File: src/rtl/cmp_seq_ctrl.sv
// cmp_seq_ctrl: walks one shared 4-bit compare slice over a 4*NIBBLES-bit operand pair, MSB nibble first;
// done pulses k+1 cycles after start for k nibbles, start ignored while busy. CMP_SIGNED_EN adds signed_cmp.
module cmp_seq_ctrl #(
  parameter int NIBBLES    = 4,
  parameter int EARLY_EXIT = 1
) (
  input  logic                 clk,
  input  logic                 rst_n,
  input  logic                 start,
  input  logic [4*NIBBLES-1:0] i1,
  input  logic [4*NIBBLES-1:0] i2,
`ifdef CMP_SIGNED_EN
  input  logic                 signed_cmp,
`endif
  output logic                 busy,
  output logic                 done,
  output logic                 less,
  output logic                 greater,
  output logic                 equal,
  output logic [2:0]           nib_cnt,
  output logic [3:0]           slc_a,
  output logic [3:0]           slc_b,
  input  logic                 slc_less,
  input  logic                 slc_greater,
  input  logic                 slc_equal
);
  localparam int         W        = 4 * NIBBLES;
  localparam logic [2:0] LAST_IDX = 3'(NIBBLES - 1);
  localparam logic [2:0] NIB3     = 3'(NIBBLES);

  typedef enum logic [1:0] {S_IDLE, S_CMP, S_DONE} state_t;
  state_t r_state, w_next;

  logic [W-1:0] r_a, r_b;
  logic [2:0]   r_idx;
  logic [2:0]   r_nib_cnt;
  logic         r_stk_lt, r_stk_gt;
  logic         r_less, r_greater, r_equal;
  logic         r_signed;

  logic         w_gt, w_lt, w_early, w_fin, w_accept, w_flip, w_signed_in;
  logic         w_fin_gt, w_fin_lt;
  logic [3:0]   w_nib_a, w_nib_b;

`ifdef CMP_SIGNED_EN
  assign w_signed_in = signed_cmp;
`else
  assign w_signed_in = 1'b0;
`endif

  // Only a one-hot slice answer counts as ordered; anything else reads as equal.
  assign w_gt     = slc_greater & ~slc_less & ~slc_equal;
  assign w_lt     = slc_less & ~slc_greater & ~slc_equal;
  assign w_early  = (EARLY_EXIT != 0) && (w_gt || w_lt);
  assign w_fin    = w_early || (r_idx == 3'd0);
  assign w_accept = (r_state == S_IDLE) && start;
  assign w_flip   = r_signed && (r_idx == LAST_IDX);
  assign w_fin_gt = r_stk_gt | (~r_stk_lt & w_gt);
  assign w_fin_lt = r_stk_lt | (~r_stk_gt & w_lt);

  always_comb begin
    w_nib_a = 4'd0;
    w_nib_b = 4'd0;
    for (int n = 0; n < NIBBLES; n++) begin
      if (r_idx == 3'(n)) begin
        w_nib_a = r_a[4*n +: 4];
        w_nib_b = r_b[4*n +: 4];
      end
    end
  end

  always_ff @(posedge clk or negedge rst_n) begin
    if (!rst_n) r_state <= S_IDLE;
    else        r_state <= w_next;
  end

  always_comb begin
    w_next = r_state;
    case (r_state)
      S_IDLE:  if (start) w_next = S_CMP;
      S_CMP:   if (w_fin) w_next = S_DONE;
      S_DONE:  w_next = S_IDLE;
      default: w_next = S_IDLE;
    endcase
  end

  // Flipping bit 3 of the top nibble maps two's-complement order onto unsigned order.
  always_comb begin
    busy  = 1'b0;
    done  = 1'b0;
    slc_a = 4'd0;
    slc_b = 4'd0;
    case (r_state)
      S_CMP: begin
        busy  = 1'b1;
        slc_a = {w_nib_a[3] ^ w_flip, w_nib_a[2:0]};
        slc_b = {w_nib_b[3] ^ w_flip, w_nib_b[2:0]};
      end
      S_DONE: begin
        busy = 1'b1;
        done = 1'b1;
      end
      default: ;
    endcase
  end

  always_ff @(posedge clk or negedge rst_n) begin
    if (!rst_n) begin
      r_a       <= '0;
      r_b       <= '0;
      r_idx     <= LAST_IDX;
      r_stk_lt  <= 1'b0;
      r_stk_gt  <= 1'b0;
      r_less    <= 1'b0;
      r_greater <= 1'b0;
      r_equal   <= 1'b0;
      r_nib_cnt <= 3'd0;
      r_signed  <= 1'b0;
    end else if (w_accept) begin
      r_a      <= i1;
      r_b      <= i2;
      r_idx    <= LAST_IDX;
      r_stk_lt <= 1'b0;
      r_stk_gt <= 1'b0;
      r_signed <= w_signed_in;
    end else if (r_state == S_CMP) begin
      if (w_early) begin
        r_greater <= w_gt;
        r_less    <= w_lt;
        r_equal   <= 1'b0;
        r_nib_cnt <= NIB3 - r_idx;
      end else if (r_idx == 3'd0) begin
        r_greater <= w_fin_gt;
        r_less    <= w_fin_lt;
        r_equal   <= ~(w_fin_gt | w_fin_lt);
        r_nib_cnt <= NIB3;
      end else begin
        r_idx <= r_idx - 3'd1;
        // The first unequal nibble wins; later nibbles cannot overturn it.
        if (!(r_stk_lt || r_stk_gt)) begin
          r_stk_gt <= w_gt;
          r_stk_lt <= w_lt;
        end
      end
    end
  end

  assign less    = r_less;
  assign greater = r_greater;
  assign equal   = r_equal;
  assign nib_cnt = r_nib_cnt;

endmodule

File: config.mk
export PLATFORM = asap7
export DESIGN_NAME = cmp_seq_ctrl
export DESIGN_NICKNAME = d
export VERILOG_FILES = /design/src/rtl/cmp_seq_ctrl.sv
export SDC_FILE = /design/constraint.sdc
export NUM_CORES = 1
export LEC_CHECK = 0
export BUFFER_PORTS_ARGS = -buffer_cell BUFx2_ASAP7_75t_R
export CORE_UTILIZATION = 45
export CORNER = TC
export CTS_CLUSTER_SIZE = 16
export DETAILED_ROUTE_END_ITERATION = 7
export PLACE_DENSITY = 0.67
export SLEW_MARGIN = 20
export SYNTH_ARGS = -nofsm -noshare
export SYNTH_HDL_FRONTEND = slang
export SYNTH_SLANG_ARGS = --single-unit
File: constraint.sdc
# times in ps, capacitances in fF
create_clock -name clk -period 310 [get_ports clk]
set_input_delay 15.5 -clock clk [delete_from_list [all_inputs] [get_ports clk]]
set_output_delay 15.5 -clock clk [all_outputs]
set_load 0.5 [all_outputs]
==> results.yml, run 1 <==
run_status:
  status: "completed"
floorplanning:
  fp.dieW_um: 10.7
  pin_count: 54
  die_area_um2: 114
  core_um2: 72.3
  die_h_um: 10.7
  start_util_pct: 46.8
  fp-row-count: 31
critical_path:
  critical_path_buf_inv_count: 2
  ff2ff_path_depth: 4
  cp.depth: 5
  crit_arrival_ps: 279
  critPathMaxStageDelay_ps: 72
  rr_endpoint: "r_idx[0]$_DFFE_PN1P_"
  r2r_setup_slack_ps: 50
  r2r-start: "r_state[0]$_DFFE_PN0P_"
  path_cells: "BUFx3 -> OR4x1 -> OAI21x1 -> OA21x2 -> BUFx2"
  crit_path_start_kind: "register"
  criticalPathCategory: "reg -> out"
  cp.required_ps: 295
  cpMaxStageDelayCell: "DFFASRHQNx1"
  crit_family: "flip-flops"
  end_kind: "output pin"
  crit_fanout: 25
sta:
  tightest_slew_ps: 143
  hold_viol_final: 0
  final.min_clock_period_ps: 294
  slew_headroom_pct: 55.2
  final_max_slew_viol_count: 0
  skew_ps: 5.00
  max_freq_mhz: 3400
  holdWs_ps: 3.74
  tns_ps: 0
  fin_crit_sh_pct: 94.9
  rsz0062_at_grt: "no"
  setup_viol: 0
clocking:
  clk_latency_ps: 54
  clock_sinks: 45
  cts.htree.levels: 2
  cts_buffer_depth: 2
  cts_resized: 0
  cts_tree: "built"
  cts_buffers: 5
  cts_root_buffer: "BUFx2"
  clk_pin_slew_ps: 38
pwr:
  ir_worst_vdd_uv: 4750
  p_per_area_nw_per_um2: 17800
  power.leakage_uw: 0.0307
routing:
  first_pass_iters: 3
  wl_per_cell_um: 1.42
  first_iter_violations: 52
  num_vias: 2618
  remaining_drc_errors: 0
  wl_um: 663
  viasPerCell: 5.62
  ant_nets: 0
yosys:
  syn_area_um2: 33.9
  synth_fa_ha_area_share_pct: 0
  ys_seq_area_share_pct: 50.4
  synth_xor_xnor_area_share_pct: 1.46
  syn_inst: 234
  avgSynthCellArea_um2: 0.145
  synthSimpleGateAreaFrac_pct: 19.2
  synth_seq_cells: 45
  synth_comb_area_leader: "compound AO/OA/AOI/OAI gates"
  synth-compound-area-share_pct: 22.0
  synth_cell_types: 27
  ys_warn_count: 1
global_routing:
  grt_start_max_net_pins: 71
  overflow: 0
  track_usage_pct: 7.73
  first_global_vias: 2534
  grt_pass1_wl_mm: 1.12
run:
  drv_cap: 0
hold_path:
  holdPathStages: 4
  min_to: "less$_DFFE_PN0P_"
  hold_path.class: "in -> reg"
  worstHoldStart: "slc_less"
finish:
  area_growth_syn_to_layout_pct: 38.7
  n_antenna_cell: 0
  nets: 441
  drive_gt1_share_pct: 44.6
place:
  io_buffers: 53
  dp_hpwl_um: 447
  gp_congestion: 0.524
[Yosys cell counts]
master	number	area, µm²
DFFASRHQNx1	45	17.1
NOR2x1	35	3.06
AO21x1	34	2.97
INVx1	29	1.27
NAND2x1	15	1.31
OA211x2	15	1.75
OA21x2	11	1.12
BUFx2	10	0.729
AND2x2	6	0.525
OAI21x1	4	0.467
OAI22x1	3	0.437
OR2x2	3	0.262
OR4x1	3	0.306
AND3x1	2	0.175
AND3x2	2	0.204
AOI21x1	2	0.233
BUFx3	2	0.175
NAND3x1	2	0.321
OR3x1	2	0.175
XNOR2x2	2	0.321
AO221x1	1	0.146
AOI211x1	1	0.175
BUFx6f	1	0.146
NAND2x2	1	0.146
OA22x2	1	0.146
TIEHIx1	1	0.0437
XNOR2x1	1	0.175
[layer usage]
metal | vias to the layer above | global-route usage, % | wire, µm
M1 | 1057 | - | -
M2 | 1414 | 16.3 | 249
M3 | 115 | 15.9 | 322
M4 | 32 | 2.99 | 55
M5 | 0 | 2.78 | 35
M6 | 0 | 0 | 0
M7 | - | 0 | 0
[worst register-to-register path: stages (launching register included)]
cell and delay, ps:
DFFASRHQNx1 81, AND3x1 36, BUFx10 33, OR2x2 75
OA21x2 20
[cell usage in the layout (no fill, tap or decap), types with 4 or more instances in the layout]
cell type / instances
OA211x2: 15
BUFx2: 133
OAI21x1: 4
NOR2x1: 35
OA21x2: 11
NAND2x1: 15
AO21x1: 34
INVx1: 29
AND2x2: 6
TIEHIx1: 45
DFFASRHQNx1: 45
[how the worst max path moves through the flow]
stage / slack, ps / start / end
4_1_cts: 16 / r_idx[1]$_DFFE_PN1P_ / slc_b[2]
2_1_floorplan: 83 / r_state[0]$_DFFE_PN0P_ / r_idx[0]$_DFFE_PN1P_
3_5_place_dp: 63 / r_idx[0]$_DFFE_PN1P_ / slc_b[2]
3_3_place_gp: 65 / r_idx[0]$_DFFE_PN1P_ / slc_b[2]
5_1_grt: 4 / r_idx[0]$_DFFE_PN1P_ / slc_b[2]
6_report: 16 / r_idx[0]$_DFFE_PN1P_ / slc_b[2]
[registers in the layout, summed over array words and instances (netlist names)]
name      count
nib_cnt       3
less          1
r_idx         3
greater       1
equal         1
r_stk_lt      1
r_a          16
r_state       2
r_b          16
r_stk_gt      1
[cell families (layout without fill, tap and decap cells)]
| family | count (synthesis) | after routing |
|---|---|---|
| AO/OA/AOI/OAI | 72 | 72 |
| XOR/XNOR | 3 | 3 |
| buffers and inverters | 42 | 168 |
| flip-flops | 45 | 45 |
| other | 1 | 45 |
| AND/OR/NAND/NOR | 71 | 71 |
[cell type report]
type | instances | area, µm²
Multi-Input combinational cell | 146 | 14.4
Timing Repair Buffer | 131 | 9.72
Clock buffer | 7 | 0.612
Clock inverter | 1 | 0.0729
Tie cell | 45 | 1.97
Sequential cell | 45 | 17.1
Inverter | 29 | 1.27
Tap cell | 62 | 1.81
Fill cell | 424 | 25.4
[stage by stage]
step | util (%) | setup WS (ps) | cell area [µm²] | std cells | total power, µW
5_1_grt | 64.9 | 3.90 | 46.9 | 466 | 872
4_1_cts | 64.8 | 15.8 | 46.9 | 465 | 840
3_5_place_dp | 56.4 | 63.1 | 40.8 | 383 | 740
3_3_place_gp | 56.4 | 64.8 | 40.8 | 383 | 738
6_report | 64.9 | 15.7 | 46.9 | 466 | 836
2_1_floorplan | - | 83.1 | 35.8 | 278 | 665
[power by group]
group | leakage, µW | switching [µW] | total [µW] | internal (µW)
Clock | 0.000725 | 53.1 | 84.8 | 31.7
Sequential | 0.00764 | 64.6 | 338 | 274
Combinational | 0.0224 | 187 | 413 | 226
Total | 0.0307 | 305 | 836 | 531
[what timing repair did]
item                                   CTS  global route
endpoints found under the hold margin   64             1
hold buffers                            73             1
setup endpoints to repair                8             0
setup buffers                            1             0
Note: power is estimated with default switching activity, not from simulation.
==> run 2: changes to the inputs <==
Settings changed: CORE_ASPECT_RATIO set to 1.5, MAX_ROUTING_LAYER set to M5.
==> run 2 against run 1 <==
Effect of this change:
- die area rose by 0.64%
- register-to-register slack improved by 10 ps
- critical path type unchanged
- global-route usage rose by 2.2 points
- utilization fell by 0.97 points
- clock power fell by 5.0%
- via count fell by 1.7%
- worst setup slack improved by 1.6 ps
- sequential power barely moved
- combinational power barely moved
- final area rose by 0.68%
- non-clock buffer count fell by 1
==> results.yml, run 2 (synthesis gave the netlist of run 1 again) <==
global_routing:
  grt_pass1_wl_mm: 1.11
  use_m3_pct: 16.5
  track_usage_pct: 9.90
  grt_use_m4_pct: 2.27
  grt_start_max_net_pins: 71
  first_global_vias: 2565
  busiest_layer: "M3"
  overflow: 0
  grt_use_m2_pct: 15.0
sta:
  tns_ps: 0
  max_freq_mhz: 3420
  final_max_slew_viol_count: 0
  skew_ps: 4.81
  rsz0062_at_grt: "no"
  hold_viol_final: 0
  setup_viol: 0
  worst_slack_ps: 17.3
  slew_headroom_pct: 61.7
  fin_crit_sh_pct: 94.4
  holdWs_ps: 4.58
  tightest_slew_ps: 123
  final.min_clock_period_ps: 293
floorplanning:
  die_h_um: 12.6
  core_um2: 73.9
  start_util_pct: 45.8
  pin_count: 54
  fp-row-count: 39
  die_area_um2: 115
  fp.dieW_um: 9.08
place:
  gp_congestion: 0.570
  dpl_cell_area_um2: 41.2
  pre_cts_slack_ps: 66.5
  io_buffers: 53
  dp_hpwl_um: 457
finish:
  final_cell_mix: "BUFx2, DFFASRHQNx1, TIEHIx1"
  layout_commonest_cell: "BUFx2"
  drive_gt1_share_pct: 44.3
  fillers: 437
  area_growth_syn_to_layout_pct: 39.6
  n_antenna_cell: 0
  nets: 440
  design_area_um2: 47.3
  largestRegisters: "r_a: 16 flops, r_b: 16 flops"
critical_path:
  crit_path_start_kind: "register"
  crit_fanout: 8
  cp.required_ps: 295
  end_kind: "output pin"
  crit_arrival_ps: 277
  criticalPathCategory: "reg -> out"
routing:
  viasPerCell: 5.36
  first_iter_violations: 39
  ant_nets: 0
  wl_um: 651
  num_vias: 2574
  remaining_drc_errors: 0
  first_pass_iters: 3
  wl_per_cell_um: 1.36
clocking:
  clock_sinks: 45
  cts.htree.levels: 2
  cts_buffer_depth: 2
  clk_latency_ps: 54
  cts_tree: "built"
  cts_buffers: 5
  cts_root_buffer: "BUFx2"
  clk_pin_slew_ps: 37
pwr:
  power.leakage_uw: 0.0306
  ir_worst_vdd_uv: 3460
  p_per_area_nw_per_um2: 17600
run:
  drv_cap: 0
run_status:
  status: "completed"
hold_path:
  hold_path.class: "in -> reg"
## run 2: changes by cell type in the layout (fill, tap and decap cells not counted), sizes merged
cell,delta
BUF,-1
INV,-1
## run 2: worst paths after layout
check	to	slack [ps]	startpoint	depth (start not counted)
hold reg to reg	nib_cnt[1]$_DFFE_PN0P_	55	nib_cnt[1]$_DFFE_PN0P_	1
max in group asynchronous	r_a[10]$_DFFE_PN0P_	234	rst_n	5
hold / removal	equal$_DFFE_PN0P_	5	slc_less	4
setup reg to reg	nib_cnt[2]$_DFFE_PN0P_	60	r_state[1]$_DFFE_PN0P_	4
min in group asynchronous	r_idx[0]$_DFFE_PN1P_	13	rst_n	5
setup / recovery	slc_b[2]	17	r_idx[1]$_DFFE_PN1P_	5
## run 2: power breakdown
group,total (µW),internal [µW],switching [µW]
clock,80.6,30.4,50.2
sequential,339,274,65.1
combinational,410,225,185
## run 2: worst max-delay path, cell delays in order, from the launching register on
cell and delay, ps:
DFFASRHQNx1 83, INVx1 22, AND2x2 33, OA211x2 41
OA21x2 25, BUFx2 19
## run 2: through the flow
stage / utilization [%] / cells / total power, µW
floorplan: - / 278 / 665
global placement: 55.8 / 399 / 736
detailed placement: 55.8 / 399 / 739
CTS: 63.9 / 480 / 835
global route: 63.9 / 480 / 867
finish: 63.9 / 480 / 830
## run 2: routing by layer
metal  vias to the layer above  wire length [µm]
M3                         110               346
M6                           0                 0
M5                           0                31
M7                           -                 0
M4                          36                45
M2                        1373               228
M1                        1055                 -
## run 2: timing repair
action,4_1_cts,5_1_grt
hold buffers,73,0
endpoints found under the hold margin,64,0
setup buffers,1,0
setup endpoints to repair,6,0
resized for setup,0,0
## run 2: final cells by class
| cell class | count | area (µm²) | share of cell area, % |
|---|---|---|---|
| sequential | 45 | 17.1 | 36.1 |
| multi-input combinational | 146 | 14.4 | 30.5 |
| timing repair buffer | 130 | 9.65 | 20.4 |
| tap | 78 | 2.27 | 4.81 |
| tie | 45 | 1.97 | 4.16 |
| inverter | 29 | 1.27 | 2.68 |
| clock buffer | 7 | 0.612 | 1.30 |
==> run 3: changes to the inputs <==
Settings changed: ABC_AREA set to 1, CORE_MARGIN set to 3.
==> run 3 against run 2 <==
Effect of this change:
- sequential power down 3%
- register-to-register slack better by 11 ps
- critical path depth unchanged
- total power down 2.0%
- combinational power down 1%
==> results.yml, run 3 <==
global_routing:
  first_global_vias: 2561
  track_usage_pct: 5.90
  grt_start_max_net_pins: 36
  overflow: 0
  grt_pass1_wl_mm: 1.29
critical_path:
  crit_path_start_kind: "register"
  rr_endpoint: "less$_DFFE_PN0P_"
  crit_fanout: 8
  cp.required_ps: 295
  criticalPathCategory: "reg -> out"
  r2r_setup_slack_ps: 72
  r2r-start: "r_idx[2]$_DFFE_PN0P_"
  end_kind: "output pin"
  crit_arrival_ps: 280
  ff2ff_path_depth: 6
pwr:
  power_uw: 813
  p_per_area_nw_per_um2: 17200
  power.leakage_uw: 0.0303
  ir_worst_vdd_uv: 4460
routing:
  ant_nets: 0
  m3_length_um: 413
  remaining_drc_errors: 0
  wl_um: 810
  first_iter_violations: 66
  route.m4.wl_um: 72
  num_vias: 2545
  viasPerCell: 5.35
  wl_m2_um: 268
  wl_per_cell_um: 1.70
  first_pass_iters: 3
yosys:
  synth-async-reset-ratio_pct: 100
  synth_seq_cells: 45
  synth_cell_types: 31
  syn_area_um2: 34.4
  synthFlopType: "DFFASRHQNx1"
  yosysTopAreaCell: "DFFASRHQNx1"
  ys_seq_area_share_pct: 49.6
  yosys.area.top_type_share_pct: 49.6
  ys_warn_count: 1
  syn_inst: 232
  avgSynthCellArea_um2: 0.148
  synthTopCellsByArea: "DFFASRHQNx1, NOR2x1, AO21x1, AOI21x1, INVx1"
  synth_common_cells: "DFFASRHQNx1, NOR2x1, AO21x1"
  yosysMostFrequentCell: "DFFASRHQNx1"
run_status:
  status: "completed"
clocking:
  cts_buffers: 5
  clk_latency_ps: 56
  cts_resized: 0
  clk_pin_slew_ps: 38
  cts_root_buffer: "BUFx2"
  cts_buffer_depth: 2
  clock_sinks: 45
  cts.htree.levels: 2
  cts_tree: "built"
sta:
  fin_crit_sh_pct: 95.3
  holdWs_ps: 7.08
  tightest_slew_ps: 132
  final.min_clock_period_ps: 295
  final_max_slew_viol_count: 0
  skew_ps: 5.24
  setup_viol: 0
  hold_viol_final: 0
  rsz0062_at_grt: "no"
  max_freq_mhz: 3380
  tns_ps: 0
  slew_headroom_pct: 58.7
finish:
  largestRegisters: "r_a: 16 flops, r_b: 16 flops"
  final_cell_mix: "BUFx2, DFFASRHQNx1, TIEHIx1"
  nets: 437
  design_area_um2: 47.3
  area_growth_syn_to_layout_pct: 37.8
  finalCoreUtilization_pct: 65.2
  drive_gt1_share_pct: 40.5
  n_antenna_cell: 0
  layout_commonest_cell: "BUFx2"
hold_path:
  worstHoldStart: "i1[2]"
  hold_path.class: "in -> reg"
  min_to: "r_a[2]$_DFFE_PN0P_"
  holdPathStages: 4
floorplanning:
  core_um2: 72.6
  pin_count: 54
  fp.dieW_um: 13.1
  die_h_um: 16.7
  fp-row-count: 38
  start_util_pct: 47.3
  die_area_um2: 219
place:
  gp_congestion: 0.568
  io_buffers: 53
  dpl_cell_area_um2: 41.6
  dp_hpwl_um: 598
run:
  drv_cap: 0
run 3: cell types whose count changed in the layout (fill, tap and decap cells not counted), moves of 3 or more:
cell / before / now
OA211x2: 15 / 0
AOI21x1: 2 / 12
OA21x2: 11 / 1
AOI22x1: 0 / 8
NOR2x1: 35 / 42
OA22x2: 1 / 8
AND2x2: 6 / 1
NAND2x1: 15 / 10
INVx2: 0 / 4
NAND2x2: 1 / 4
run 3: cells by family (layout without fill, tap and decap cells):
kind of cell    after synthesis  in the layout  synth area share [%]
xor+xnor                      2              2                 0.933
buf+inv                      47            171                  8.15
other cells                   1             45                 0.127
flops                        45             45                  49.6
compound gates               69             69                  22.1
simple gates                 68             68                  19.1
run 3: critical path, stage by stage (launching register included):
cell and delay, ps:
DFFASRHQNx1 67, BUFx3 30, OR3x1 52, OA22x2 40
AOI21x1 12, BUFx2 22
run 3: how the worst max path moves through the flow:
stage / start / endpoint / slack (ps) / cells after the start
after floorplan: r_idx[1]$_DFFE_PN1P_ / greater$_DFFE_PN0P_ / 89 / 6
after global placement: r_idx[2]$_DFFE_PN0P_ / slc_b[1] / 76 / 5
after detailed placement: r_idx[2]$_DFFE_PN0P_ / slc_a[1] / 74 / 5
after CTS: r_idx[2]$_DFFE_PN0P_ / slc_a[1] / 3 / 5
after global routing: r_idx[0]$_DFFE_PN1P_ / slc_a[1] / 0.4 / 5
final: r_idx[0]$_DFFE_PN1P_ / slc_a[1] / 15 / 5
run 3: per-layer routing:
| metal | up-vias | track usage, % | share of wire [%] |
|---|---|---|---|
| M2 | 1366 | 8.02 | 33 |
| M3 | 105 | 9.60 | 51 |
| M7 | - | - | 0 |
| M6 | 0 | - | 0 |
| M1 | 1031 | - | - |
| M5 | 0 | 2.22 | 6.9 |
| M4 | 43 | 2.21 | 8.9 |
run 3: where the power goes:
part           switching, µW  total, µW  internal [µW]
combinational            215        406            192
sequential              57.2        329            271
clock                   52.3       78.1           25.8
total                    324        813            489
run 3: layout make-up:
class	count	area, µm²
Inverter	35	1.59
Sequential cell	45	17.1
Tap cell	76	2.22
Tie cell	45	1.97
Multi-Input combinational cell	139	14.5
Timing Repair Buffer	128	9.46
Clock buffer	8	0.583
Fill cell	423	25.2
run 3: timing repair:
action,4_1_cts,5_1_grt
endpoints found under the hold margin,63,0
setup buffers,0,1
endpoints found under the setup margin,0,8
hold buffers,70,0
run 3: per-stage QoR:
stage | std cells | worst slack [ps]
6_report | 476 | 14.6
5_1_grt | 476 | 0.372
4_1_cts | 475 | 2.79
3_5_place_dp | 397 | 74.2
3_3_place_gp | 397 | 76.1
2_1_floorplan | 276 | 88.9
